## src/rtl/ex_issue.sv

```systemverilog
// ex_issue: ID/EX pipeline register in front of the ALU.
// Takes one decoded instruction per cycle from decode, resolves both sources
// through the forwarding network, applies the PC/immediate operand select and
// holds a registered op/in1/in2 triple plus destination and store-data side-band.
// Load-use and RAW hazards stall decode (id_ready low) and leave bubbles behind.
//
// Build option:
//   EX_ISSUE_FORWARDING_EN defined   -> full alu_out / MEM / WB bypass; only a
//                                       load still in flight causes a hazard.
//   EX_ISSUE_FORWARDING_EN undefined -> WB bypass only; any producer still in
//                                       EX or MEM is a hazard.

package ex_issue_pkg;
    typedef enum logic [3:0] {
        ALU_ADD  = 4'd0,
        ALU_SUB  = 4'd1,
        ALU_AND  = 4'd2,
        ALU_OR   = 4'd3,
        ALU_XOR  = 4'd4,
        ALU_SLL  = 4'd5,
        ALU_SRL  = 4'd6,
        ALU_SRA  = 4'd7,
        ALU_SLT  = 4'd8,
        ALU_SLTU = 4'd9,
        ALU_LUI  = 4'd10
    } aluop_t;
endpackage

// Per-source operand resolution: bypass select and hazard detect for one rsN.
module ex_issue_src #(
    parameter int XLEN = 32
) (
    input  logic [4:0]      rs,
    input  logic            used,
    input  logic [XLEN-1:0] rf_val,
    input  logic            held_valid,
    input  logic [4:0]      held_rd,
    input  logic            held_is_load,
    input  logic [XLEN-1:0] alu_out,
    input  logic            mem_we,
    input  logic            mem_is_load,
    input  logic [4:0]      mem_rd,
    input  logic [XLEN-1:0] mem_val,
    input  logic            wb_we,
    input  logic [4:0]      wb_rd,
    input  logic [XLEN-1:0] wb_val,
    output logic [XLEN-1:0] fwd,
    output logic            hazard
);
    logic is_zero;
    logic held_hit;
    logic mem_hit;
    logic wb_hit;

    assign is_zero  = (rs == 5'd0);
    assign held_hit = held_valid && (held_rd == rs);
    assign mem_hit  = mem_we && (mem_rd == rs);
    assign wb_hit   = wb_we && (wb_rd == rs);

`ifdef EX_ISSUE_FORWARDING_EN
    // Youngest producer wins; a held load has no result yet so it is skipped
    // here and reported as a hazard instead.
    always_comb begin
        fwd = rf_val;
        if (is_zero)
            fwd = '0;
        else if (held_hit && !held_is_load)
            fwd = alu_out;
        else if (mem_hit)
            fwd = mem_val;
        else if (wb_hit)
            fwd = wb_val;
    end

    // Only load data not yet available anywhere forces a stall.
    always_comb begin
        hazard = used && !is_zero &&
                 ((held_hit && held_is_load) || (mem_hit && mem_is_load));
    end
`else
    // Without the EX/MEM bypass these inputs have no consumer.
    logic unused_nofwd;
    assign unused_nofwd = ^{alu_out, mem_val, held_is_load, mem_is_load};

    // Only the writeback value can be bypassed.
    always_comb begin
        fwd = rf_val;
        if (is_zero)
            fwd = '0;
        else if (wb_hit)
            fwd = wb_val;
    end

    // Any producer still in EX or MEM must reach WB before we can issue.
    always_comb begin
        hazard = used && !is_zero && (held_hit || mem_hit);
    end
`endif
endmodule

module ex_issue
    import ex_issue_pkg::*;
#(
    parameter int XLEN        = 32,
    parameter int STALL_CNT_W = 16
) (
    input  logic                   clk,
    input  logic                   rst_n,
    // decode side
    input  logic                   id_valid,
    output logic                   id_ready,
    input  aluop_t                 id_op,
    input  logic [4:0]             id_rs1,
    input  logic [4:0]             id_rs2,
    input  logic [4:0]             id_rd,
    input  logic                   id_rs1_used,
    input  logic                   id_rs2_used,
    input  logic [XLEN-1:0]        id_rs1_val,
    input  logic [XLEN-1:0]        id_rs2_val,
    input  logic [XLEN-1:0]        id_imm,
    input  logic [XLEN-1:0]        id_pc,
    input  logic                   id_use_imm,
    input  logic                   id_use_pc,
    input  logic                   id_is_load,
    // bypass sources
    input  logic [XLEN-1:0]        alu_out,
    input  logic                   mem_we,
    input  logic                   mem_is_load,
    input  logic [4:0]             mem_rd,
    input  logic [XLEN-1:0]        mem_val,
    input  logic                   wb_we,
    input  logic [4:0]             wb_rd,
    input  logic [XLEN-1:0]        wb_val,
    // control
    input  logic                   flush,
    // ALU side
    output logic                   ex_valid,
    input  logic                   ex_ready,
    output aluop_t                 ex_op,
    output logic [XLEN-1:0]        ex_in1,
    output logic [XLEN-1:0]        ex_in2,
    output logic [4:0]             ex_rd,
    output logic                   ex_is_load,
    output logic [XLEN-1:0]        ex_rs2_val,
    output logic [STALL_CNT_W-1:0] stall_cycles
);
    localparam int NUM_SRC = 2;

    typedef enum logic {EMPTY = 1'b0, FULL = 1'b1} state_t;

    state_t state;
    state_t state_nxt;

    logic [NUM_SRC-1:0][4:0]      src_rs;
    logic [NUM_SRC-1:0]           src_used;
    logic [NUM_SRC-1:0][XLEN-1:0] src_rf;
    logic [NUM_SRC-1:0][XLEN-1:0] src_fwd;
    logic [NUM_SRC-1:0]           src_haz;

    logic hazard;
    logic capture;
    logic stall_inc;

    // Source 0 is rs1, source 1 is rs2.
    assign src_rs   = {id_rs2, id_rs1};
    assign src_used = {id_rs2_used, id_rs1_used};
    assign src_rf   = {id_rs2_val, id_rs1_val};

    for (genvar g = 0; g < NUM_SRC; g++) begin : g_src
        ex_issue_src #(.XLEN(XLEN)) u_src (
            .rs           (src_rs[g]),
            .used         (src_used[g]),
            .rf_val       (src_rf[g]),
            .held_valid   (ex_valid),
            .held_rd      (ex_rd),
            .held_is_load (ex_is_load),
            .alu_out      (alu_out),
            .mem_we       (mem_we),
            .mem_is_load  (mem_is_load),
            .mem_rd       (mem_rd),
            .mem_val      (mem_val),
            .wb_we        (wb_we),
            .wb_rd        (wb_rd),
            .wb_val       (wb_val),
            .fwd          (src_fwd[g]),
            .hazard       (src_haz[g])
        );
    end

    assign hazard    = |src_haz;
    assign ex_valid  = (state == FULL);
    // Flush outranks everything, including a free downstream slot.
    assign id_ready  = !flush && !hazard && (!ex_valid || ex_ready);
    assign capture   = id_valid && id_ready;
    assign stall_inc = id_valid && hazard && !flush;

    // State register.
    always_ff @(posedge clk or negedge rst_n) begin
        if (!rst_n)
            state <= EMPTY;
        else
            state <= state_nxt;
    end

    // Next state: flush empties, capture fills, a drained slot becomes a bubble.
    always_comb begin
        state_nxt = state;
        if (flush)
            state_nxt = EMPTY;
        else if (capture)
            state_nxt = FULL;
        else if (state == FULL && ex_ready)
            state_nxt = EMPTY;
    end

    // Operand/side-band register; untouched unless a new instruction is taken,
    // so a stalled FULL slot presents stable values to the ALU.
    always_ff @(posedge clk or negedge rst_n) begin
        if (!rst_n) begin
            ex_op      <= ALU_ADD;
            ex_in1     <= '0;
            ex_in2     <= '0;
            ex_rd      <= '0;
            ex_is_load <= 1'b0;
            ex_rs2_val <= '0;
        end else if (capture) begin
            ex_op      <= id_op;
            ex_in1     <= id_use_pc  ? id_pc  : src_fwd[0];
            ex_in2     <= id_use_imm ? id_imm : src_fwd[1];
            ex_rd      <= id_rd;
            ex_is_load <= id_is_load;
            ex_rs2_val <= src_fwd[1];
        end
    end

    // Hazard stall counter, sticks at all-ones.
    always_ff @(posedge clk or negedge rst_n) begin
        if (!rst_n)
            stall_cycles <= '0;
        else if (stall_inc && !(&stall_cycles))
            stall_cycles <= stall_cycles + STALL_CNT_W'(1);
    end
endmodule

```

## config.mk

```make
export PLATFORM = asap7
export DESIGN_NAME = ex_issue
export DESIGN_NICKNAME = d
export VERILOG_FILES = /design/src/rtl/ex_issue.sv
export SDC_FILE = /design/constraint.sdc
export NUM_CORES = 1
export LEC_CHECK = 0
export ABC_AREA = 1
export BUFFER_PORTS_ARGS = -buffer_cell BUFx3_ASAP7_75t_R
export CAP_MARGIN = 20
export CORE_MARGIN = 2
export CORE_UTILIZATION = 48
export CORNER = BC
export DETAILED_ROUTE_END_ITERATION = 10
export GPL_ROUTABILITY_DRIVEN = 0
export PLACE_DENSITY = 0.79
export SLEW_MARGIN = 30
export SYNTH_ARGS = -nofsm -noshare
export SYNTH_HDL_FRONTEND = slang
export SYNTH_SLANG_ARGS = --single-unit
```

## constraint.sdc

```tcl
# times in ps, capacitances in fF
create_clock -name clk -period 240 [get_ports clk]
set_clock_uncertainty 15 [all_clocks]
set_input_delay 0 -clock clk [delete_from_list [all_inputs] [get_ports clk]]
set_output_delay 0 -clock clk [all_outputs]
set_load 0.5 [all_outputs]
```

==> impl_metrics.env, run 1 <==
export IMPL_outcome="complete, but fails checks"
export IMPL_violations="setup timing"
export IMPL_clockBufferDepth=2
export IMPL_fmax_ghz=3.75
export IMPL_rsz0062_at_grt="yes"
export IMPL_clock_latency_ps=65
export IMPL_yosysUniqueCellTypes=25
export IMPL_synth_top_area_share_pct=29.9
export IMPL_final_layout_size_suffix_gt1_share_pct=49.9
export IMPL_io_pins=390
export IMPL_vias=17000
export IMPL_seqCellArea_sq_um=46.6
export IMPL_holdPathStages=7
export IMPL_hpwl_microns=3700
export IMPL_coreArea_sq_um=319
export IMPL_drt_wl_total_microns=6290
export IMPL_viasPerCell=6.69
export IMPL_worstPathArrival_ps=299
export IMPL_wl_m2_microns=1760
export IMPL_wl_m4_microns=787
export IMPL_die_y_microns=22.0
export IMPL_synth_avg_cell_area_sq_um=0.127
export IMPL_vdd_drop_max_uv=5580
export IMPL_cts_tree="done"
export IMPL_dieWidth_microns=22.0
export IMPL_postPlaceCellArea_sq_um=196
export IMPL_grt_max_degree=44
export IMPL_p_total_mw=3.28
export IMPL_grt_pass1_wl_microns=7740
export IMPL_synth_seq_cells=123
export IMPL_avgRoutedWirePerCell_microns=2.48
export IMPL_wl_m3_microns=3150
export IMPL_placement_io_buffers=324
export IMPL_slew_headroom_pct=52.1
export IMPL_dieArea_sq_um=485
export IMPL_areaGrowthSynthToFinish_pct=64.6
export IMPL_cts_root_buf="BUFx4"
export IMPL_drc=0
export IMPL_synth_area_sq_um=156
export IMPL_path_max_fanout=9
export IMPL_numCtsBuffers=17
export IMPL_min_period_ps=266
export IMPL_grt_busiest_layer="M2"
export IMPL_grt_pass1_vias=14100
export IMPL_multiInputGateArea_sq_um=92.9
export IMPL_yosys_top_cells_area="DFFASRHQNx1 (30%), OAI21x1 (16%), NAND3x1 (14%)"
export IMPL_track_usage_pct=12.7
export IMPL_cp_required_ps=273
export IMPL_worst_slack_ps=-26.5
export IMPL_drt_first_pass_iters=4
export IMPL_critical_path_class="reg -> reg"
export IMPL_cp_start_kind="register"
export IMPL_fin_crit_sh_pct=111
export IMPL_tightest_slew_ps=153
export IMPL_grtUsagem3_pct=25.3
export IMPL_h_tree_depth=4
export IMPL_grtUsagem4_pct=4.43
export IMPL_grt_ovfl_total=0
export IMPL_synth_area_leader_cell="DFFASRHQNx1"
export IMPL_p_leak_nw=146
export IMPL_clock_sinks=123
export IMPL_fin_area_sq_um=257
export IMPL_worstSetupEndpointType="register"
export IMPL_path_clk_slew_ps=14
export IMPL_maxSlewViolCount=0
export IMPL_setup_viol=106
export IMPL_pre_cts_slack_ps=-1.18
export IMPL_fill_cells=1266
export IMPL_worstRegToRegCells=11
export IMPL_hold_class="in -> reg"
export IMPL_ant_nets=0
export IMPL_first_iter_violations=209
export IMPL_grtUsagem2_pct=26.0
export IMPL_power_density_mw_per_mm2=12800
export IMPL_finalNetCount=2658
export IMPL_ys_warn_count=1
export IMPL_n_antenna_cell=0
export IMPL_postSynthCellCount=1231
export IMPL_drv_cap=0
export IMPL_num_rows=66
export IMPL_initial_core_util_pct=48.8
export IMPL_yosysSeqAreaShare_pct=29.9
export IMPL_finalHoldViolations=0
==> registers in the layout (all words and copies together) (netlist names) <==
signal / flops
ex_valid: 1
ex_in2: 32
stall_cycles: 16
ex_rd: 5
ex_rs2_val: 32
ex_op: 4
ex_in1: 32
ex_is_load: 1
==> final timing paths <==
kind,from,endpoint,slack [ps]
worst min register to register,ex_in1[28]$_DFFE_PN0P_,ex_in1[28]$_DFFE_PN0P_,31
worst min-delay path,id_use_imm,ex_in2[15]$_DFFE_PN0P_,1
max in group asynchronous,rst_n,ex_in1[27]$_DFFE_PN0P_,165
worst max register to register,ex_rd[3]$_DFFE_PN0P_,ex_in1[0]$_DFFE_PN0P_,-26
worst max-delay path,ex_rd[3]$_DFFE_PN0P_,ex_in1[0]$_DFFE_PN0P_,-26
min in group asynchronous,rst_n,stall_cycles[10]$_DFFE_PN0P_,5
==> cells in the final DEF (no fill, tap or decap), types with 2 or more instances in the layout <==
cell type and n:
INVx1 244, OAI22x1 6, OAI21x1 220, AO21x1 4
BUFx3 371, AOI21x1 70, XOR2x2 24, NAND2x1 159
BUFx2 688, AND2x2 4, NOR3x1 38, NOR2x1 57
NAND3x1 122, TIEHIx1 123, INVx2 5, AND3x1 38
INVx3 7, BUFx6f 31, DFFASRHQNx1 123, NOR2x2 3
INVx4 2, BUFx10 16, NAND3x2 11, BUFx12f 16
INVx5 4, NAND2x2 2, BUFx12 3, XNOR2x2 7
==> synth_stat cells <==
cell,number
NOR3x1,38
INVx1,247
OR4x1,1
NOR3x2,1
AO22x1,1
XNOR2x2,7
AO21x1,4
DFFASRHQNx1,123
AOI21x1,70
NAND2x1,160
OAI22x1,6
AND2x2,5
BUFx3,10
TIEHIx1,1
OAI21x1,220
BUFx2,70
BUFx6f,6
NAND2x2,1
INVx2,3
BUFx4,2
NOR2x1,60
AND3x1,38
NAND3x1,132
NAND3x2,1
XOR2x2,24
==> layout make-up <==
class,count,share of cell area (%)
multi-input combinational,769,36.2
timing repair buffer,1108,35.8
sequential,123,18.2
inverter,250,4.30
tie,123,2.10
clock buffer,20,1.58
tap,132,1.50
clock inverter,12,0.398
==> power breakdown <==
part           total [mW]  switching [mW]  internal, mW  leakage (nW)
clock               0.884           0.377         0.507          4.64
combinational        1.57           0.789         0.779           128
sequential          0.824          0.0480         0.776          13.8
==> kinds of logic (layout without fill, tap and decap cells) <==
| family | count (synthesis) | count (layout) | synth area share, % |
|---|---|---|---|
| buf+inv | 338 | 1390 | 11.6 |
| other cells | 1 | 123 | 0.0280 |
| simple gates | 437 | 437 | 32.8 |
| xor+xnor | 31 | 31 | 3.19 |
| compound gates | 301 | 301 | 22.6 |
| flops | 123 | 123 | 29.9 |
==> metal layers <==
metal  share of wire [%]  vias up
M2                    28     8892
M3                    50     1595
M6                 0.080        2
M7                 0.048        -
M4                    13      404
M1                     -     6075
M5                   9.2        8
==> critical path, stage by stage (launching register included) <==
cell and delay (ps):
DFFASRHQNx1 51, XOR2x2 28, AND3x1 19, NAND2x1 9
INVx1 10, OAI21x1 14, NAND3x2 15, BUFx4f 19
BUFx12f 14, BUFx12f 20, OAI21x1 9, NAND2x1 12
==> through the flow <==
step                TNS, ps  hold WS (ps)  std cells  util (%)
floorplan              -115         -31.9       1353         -
global placement          0         -4.77       1797      61.4
detailed placement    -11.7         -4.27       1797      61.4
CTS                   -1408         -54.6       2211      72.4
global route          -2453         0.260       2537      80.4
finish                -1925          1.21       2537      80.4
==> timing repair <==
action,4_1_cts,5_1_grt
setup endpoints to repair,97,115
resized for setup,27,21
setup buffers,9,7
endpoints found under the hold margin,246,117
hold buffers,371,317
pin swaps,5,17
gates cloned,2,3
No activity file was read; power rests on OpenSTA's default activity.
==> run 2: changes to the inputs <==
CTS_BUF_LIST = BUFx16f_ASAP7_75t_R   (was not set)
REMOVE_ABC_BUFFERS = 1   (was not set)
==> impl_metrics.env, run 2 (synthesized netlist as in run 1, its figures left out) <==
export IMPL_outcome="complete, but fails checks"
export IMPL_violations="hold timing, setup timing"
export IMPL_path_clk_slew_ps=9
export IMPL_finalHoldViolations=1
export IMPL_dieArea_sq_um=485
export IMPL_crit_top_cell="NAND3x1"
export IMPL_r2r_end="ex_in1[6]$_DFFE_PN0P_"
export IMPL_crit_slowest_cell="DFFASRHQNx1"
export IMPL_maxSlewViolCount=0
export IMPL_slew_headroom_pct=62.3
export IMPL_critical_path_class="reg -> reg"
export IMPL_worst_slack_ps=-10.7
export IMPL_first_iter_violations=219
export IMPL_drc=0
export IMPL_cp_required_ps=253
export IMPL_h_tree_depth=4
export IMPL_io_pins=390
export IMPL_cts_tree="done"
export IMPL_clock_sinks=123
export IMPL_grt_ovfl_total=0
export IMPL_track_usage_pct=12.7
export IMPL_fin_crit_sh_pct=104
export IMPL_avgRoutedWirePerCell_microns=2.47
export IMPL_pre_cts_slack_ps=-2.28
export IMPL_grt_max_degree=45
export IMPL_worstSetupStartpoint="ex_rd[1]$_DFFE_PN0P_"
export IMPL_hpwl_microns=3530
export IMPL_crit_path_cell_trace="BUFx3, XOR2x2, NAND3x1, NOR2x1, INVx1, AOI21x1, NOR3x2, BUFx6f, BUFx12f, NAND3x1, NAND2x1"
export IMPL_cp_num_buf_inv=4
export IMPL_holdWs_ps=-0.0363
export IMPL_instances_no_fill=2330
export IMPL_clock_latency_ps=47
export IMPL_dp_cells=1790
export IMPL_power_density_mw_per_mm2=14100
export IMPL_largest_registers="ex_in1 x32, ex_in2 x32, ex_rs2_val x32"
export IMPL_vdd_drop_max_uv=8350
export IMPL_vias=15800
export IMPL_drt_wl_total_microns=5750
export IMPL_viasPerCell=6.79
export IMPL_path_max_fanout=10
export IMPL_cp_depth=11
export IMPL_numCtsBuffers=17
export IMPL_grt_pass1_vias=14200
export IMPL_endpoint="ex_in1[6]$_DFFE_PN0P_"
export IMPL_final_common_cell="BUFx2"
export IMPL_cellInternalPower_mw=2.16
export IMPL_clkPwrFrac_pct=32.7
export IMPL_die_y_microns=22.0
export IMPL_hold_class="in -> reg"
export IMPL_worstRegToRegCells=11
export IMPL_seq_power_share_pct=24.2
export IMPL_worstPathArrival_ps=264
export IMPL_ant_nets=0
export IMPL_drt_first_pass_iters=4
export IMPL_dieWidth_microns=22.0
export IMPL_coreArea_sq_um=319
export IMPL_final_layout_size_suffix_gt1_share_pct=45.0
export IMPL_areaGrowthSynthToFinish_pct=55.2
export IMPL_r2r_slack_ps=-11
export IMPL_n_antenna_cell=0
export IMPL_fin_setup_tns_ps=-313
export IMPL_grt_pass1_wl_microns=7740
export IMPL_switching_share_pct=36.5
export IMPL_slowest_delay_ps=44
export IMPL_drv_cap=0
export IMPL_final_cell_mix="BUFx2 (480), BUFx3 (369), INVx1 (244)"
export IMPL_num_rows=66
export IMPL_p_leak_nw=138
export IMPL_worstSetupEndpointType="register"
export IMPL_initial_core_util_pct=48.8
export IMPL_setup_viol=78
export IMPL_min_period_ps=251
export IMPL_pwr_share_comb_pct=43.1
export IMPL_cp_top_family="buffers and inverters"
export IMPL_r2r_start="ex_rd[1]$_DFFE_PN0P_"
export IMPL_power_switching_mw=1.24
export IMPL_fmax_ghz=3.99
export IMPL_tightest_slew_ps=121
export IMPL_placement_io_buffers=324
export IMPL_rsz0062_at_grt="yes"
export IMPL_cts_root_buf="BUFx16f"
export IMPL_cp_start_kind="register"
export IMPL_finalNetCount=2451
export IMPL_clockBufferDepth=2
[run 2: worst min path at each step]
stage | startpoint | endpoint | depth (start not counted)
after floorplan | rst_n | ex_in1[0]$_DFFE_PN0P_ | 0
after global placement | rst_n | ex_in1[6]$_DFFE_PN0P_ | 1
after detailed placement | rst_n | ex_op[2]$_DFFE_PN0P_ | 1
after CTS | ex_ready | ex_valid$_DFFE_PN0P_ | 3
after global routing | wb_val[16] | ex_in1[16]$_DFFE_PN0P_ | 7
final | wb_val[3] | ex_in1[3]$_DFFE_PN0P_ | 7
[run 2: metrics by stage]
stage	hold slack [ps]	utilization [%]	cell area, sq um	power (mW)
3_3_place_gp	-7.51	61.1	195	2.01
3_5_place_dp	-8.22	61.1	195	2.02
2_1_floorplan	-31.9	-	154	1.57
5_1_grt	0.490	75.8	242	3.49
6_report	-0.0363	75.8	242	3.41
4_1_cts	-36.3	72.2	231	3.30
[run 2: power by group through the flow]
stage          Sequential, mW  Clock [mW]  Combinational, mW
2_1_floorplan           0.834           0              0.731
3_3_place_gp            0.833           0               1.18
3_5_place_dp            0.836           0               1.19
4_1_cts                 0.823        1.11               1.37
5_1_grt                 0.830        1.14               1.52
6_report                0.826        1.11               1.47
[run 2: routing by layer]
layer,GRT usage [%],wire [microns]
M4,4.82,776
M5,4.39,365
M2,24.2,1580
M7,0,11
M3,27.9,3020
M6,0,0
[run 2: what timing repair did]
action,in CTS,in global routing
setup buffers,9,12
pin swaps,7,13
hold buffers,368,112
endpoints found under the hold margin,245,54
endpoints found under the setup margin,55,123
gates cloned,2,5
gates resized for setup,16,26
[run 2: cell type report]
class / count / area (sq um)
multi-input combinational: 769 / 92.5
tap: 132 / 3.85
clock inverter: 15 / 1.24
clock buffer: 17 / 5.45
timing repair buffer: 901 / 76.0
sequential: 123 / 46.6
tie: 123 / 5.38
inverter: 250 / 11.0
fill: 1238 / 77.3
[run 2: worst register-to-register path, stage delays in order (launching register included)]
cell and delay [ps]:
DFFASRHQNx1 44, BUFx3 18, XOR2x2 20, NAND3x1 14, NOR2x1 13, INVx1 10
AOI21x1 14, NOR3x2 16, BUFx6f 21, BUFx12f 24, NAND3x1 12, NAND2x1 13
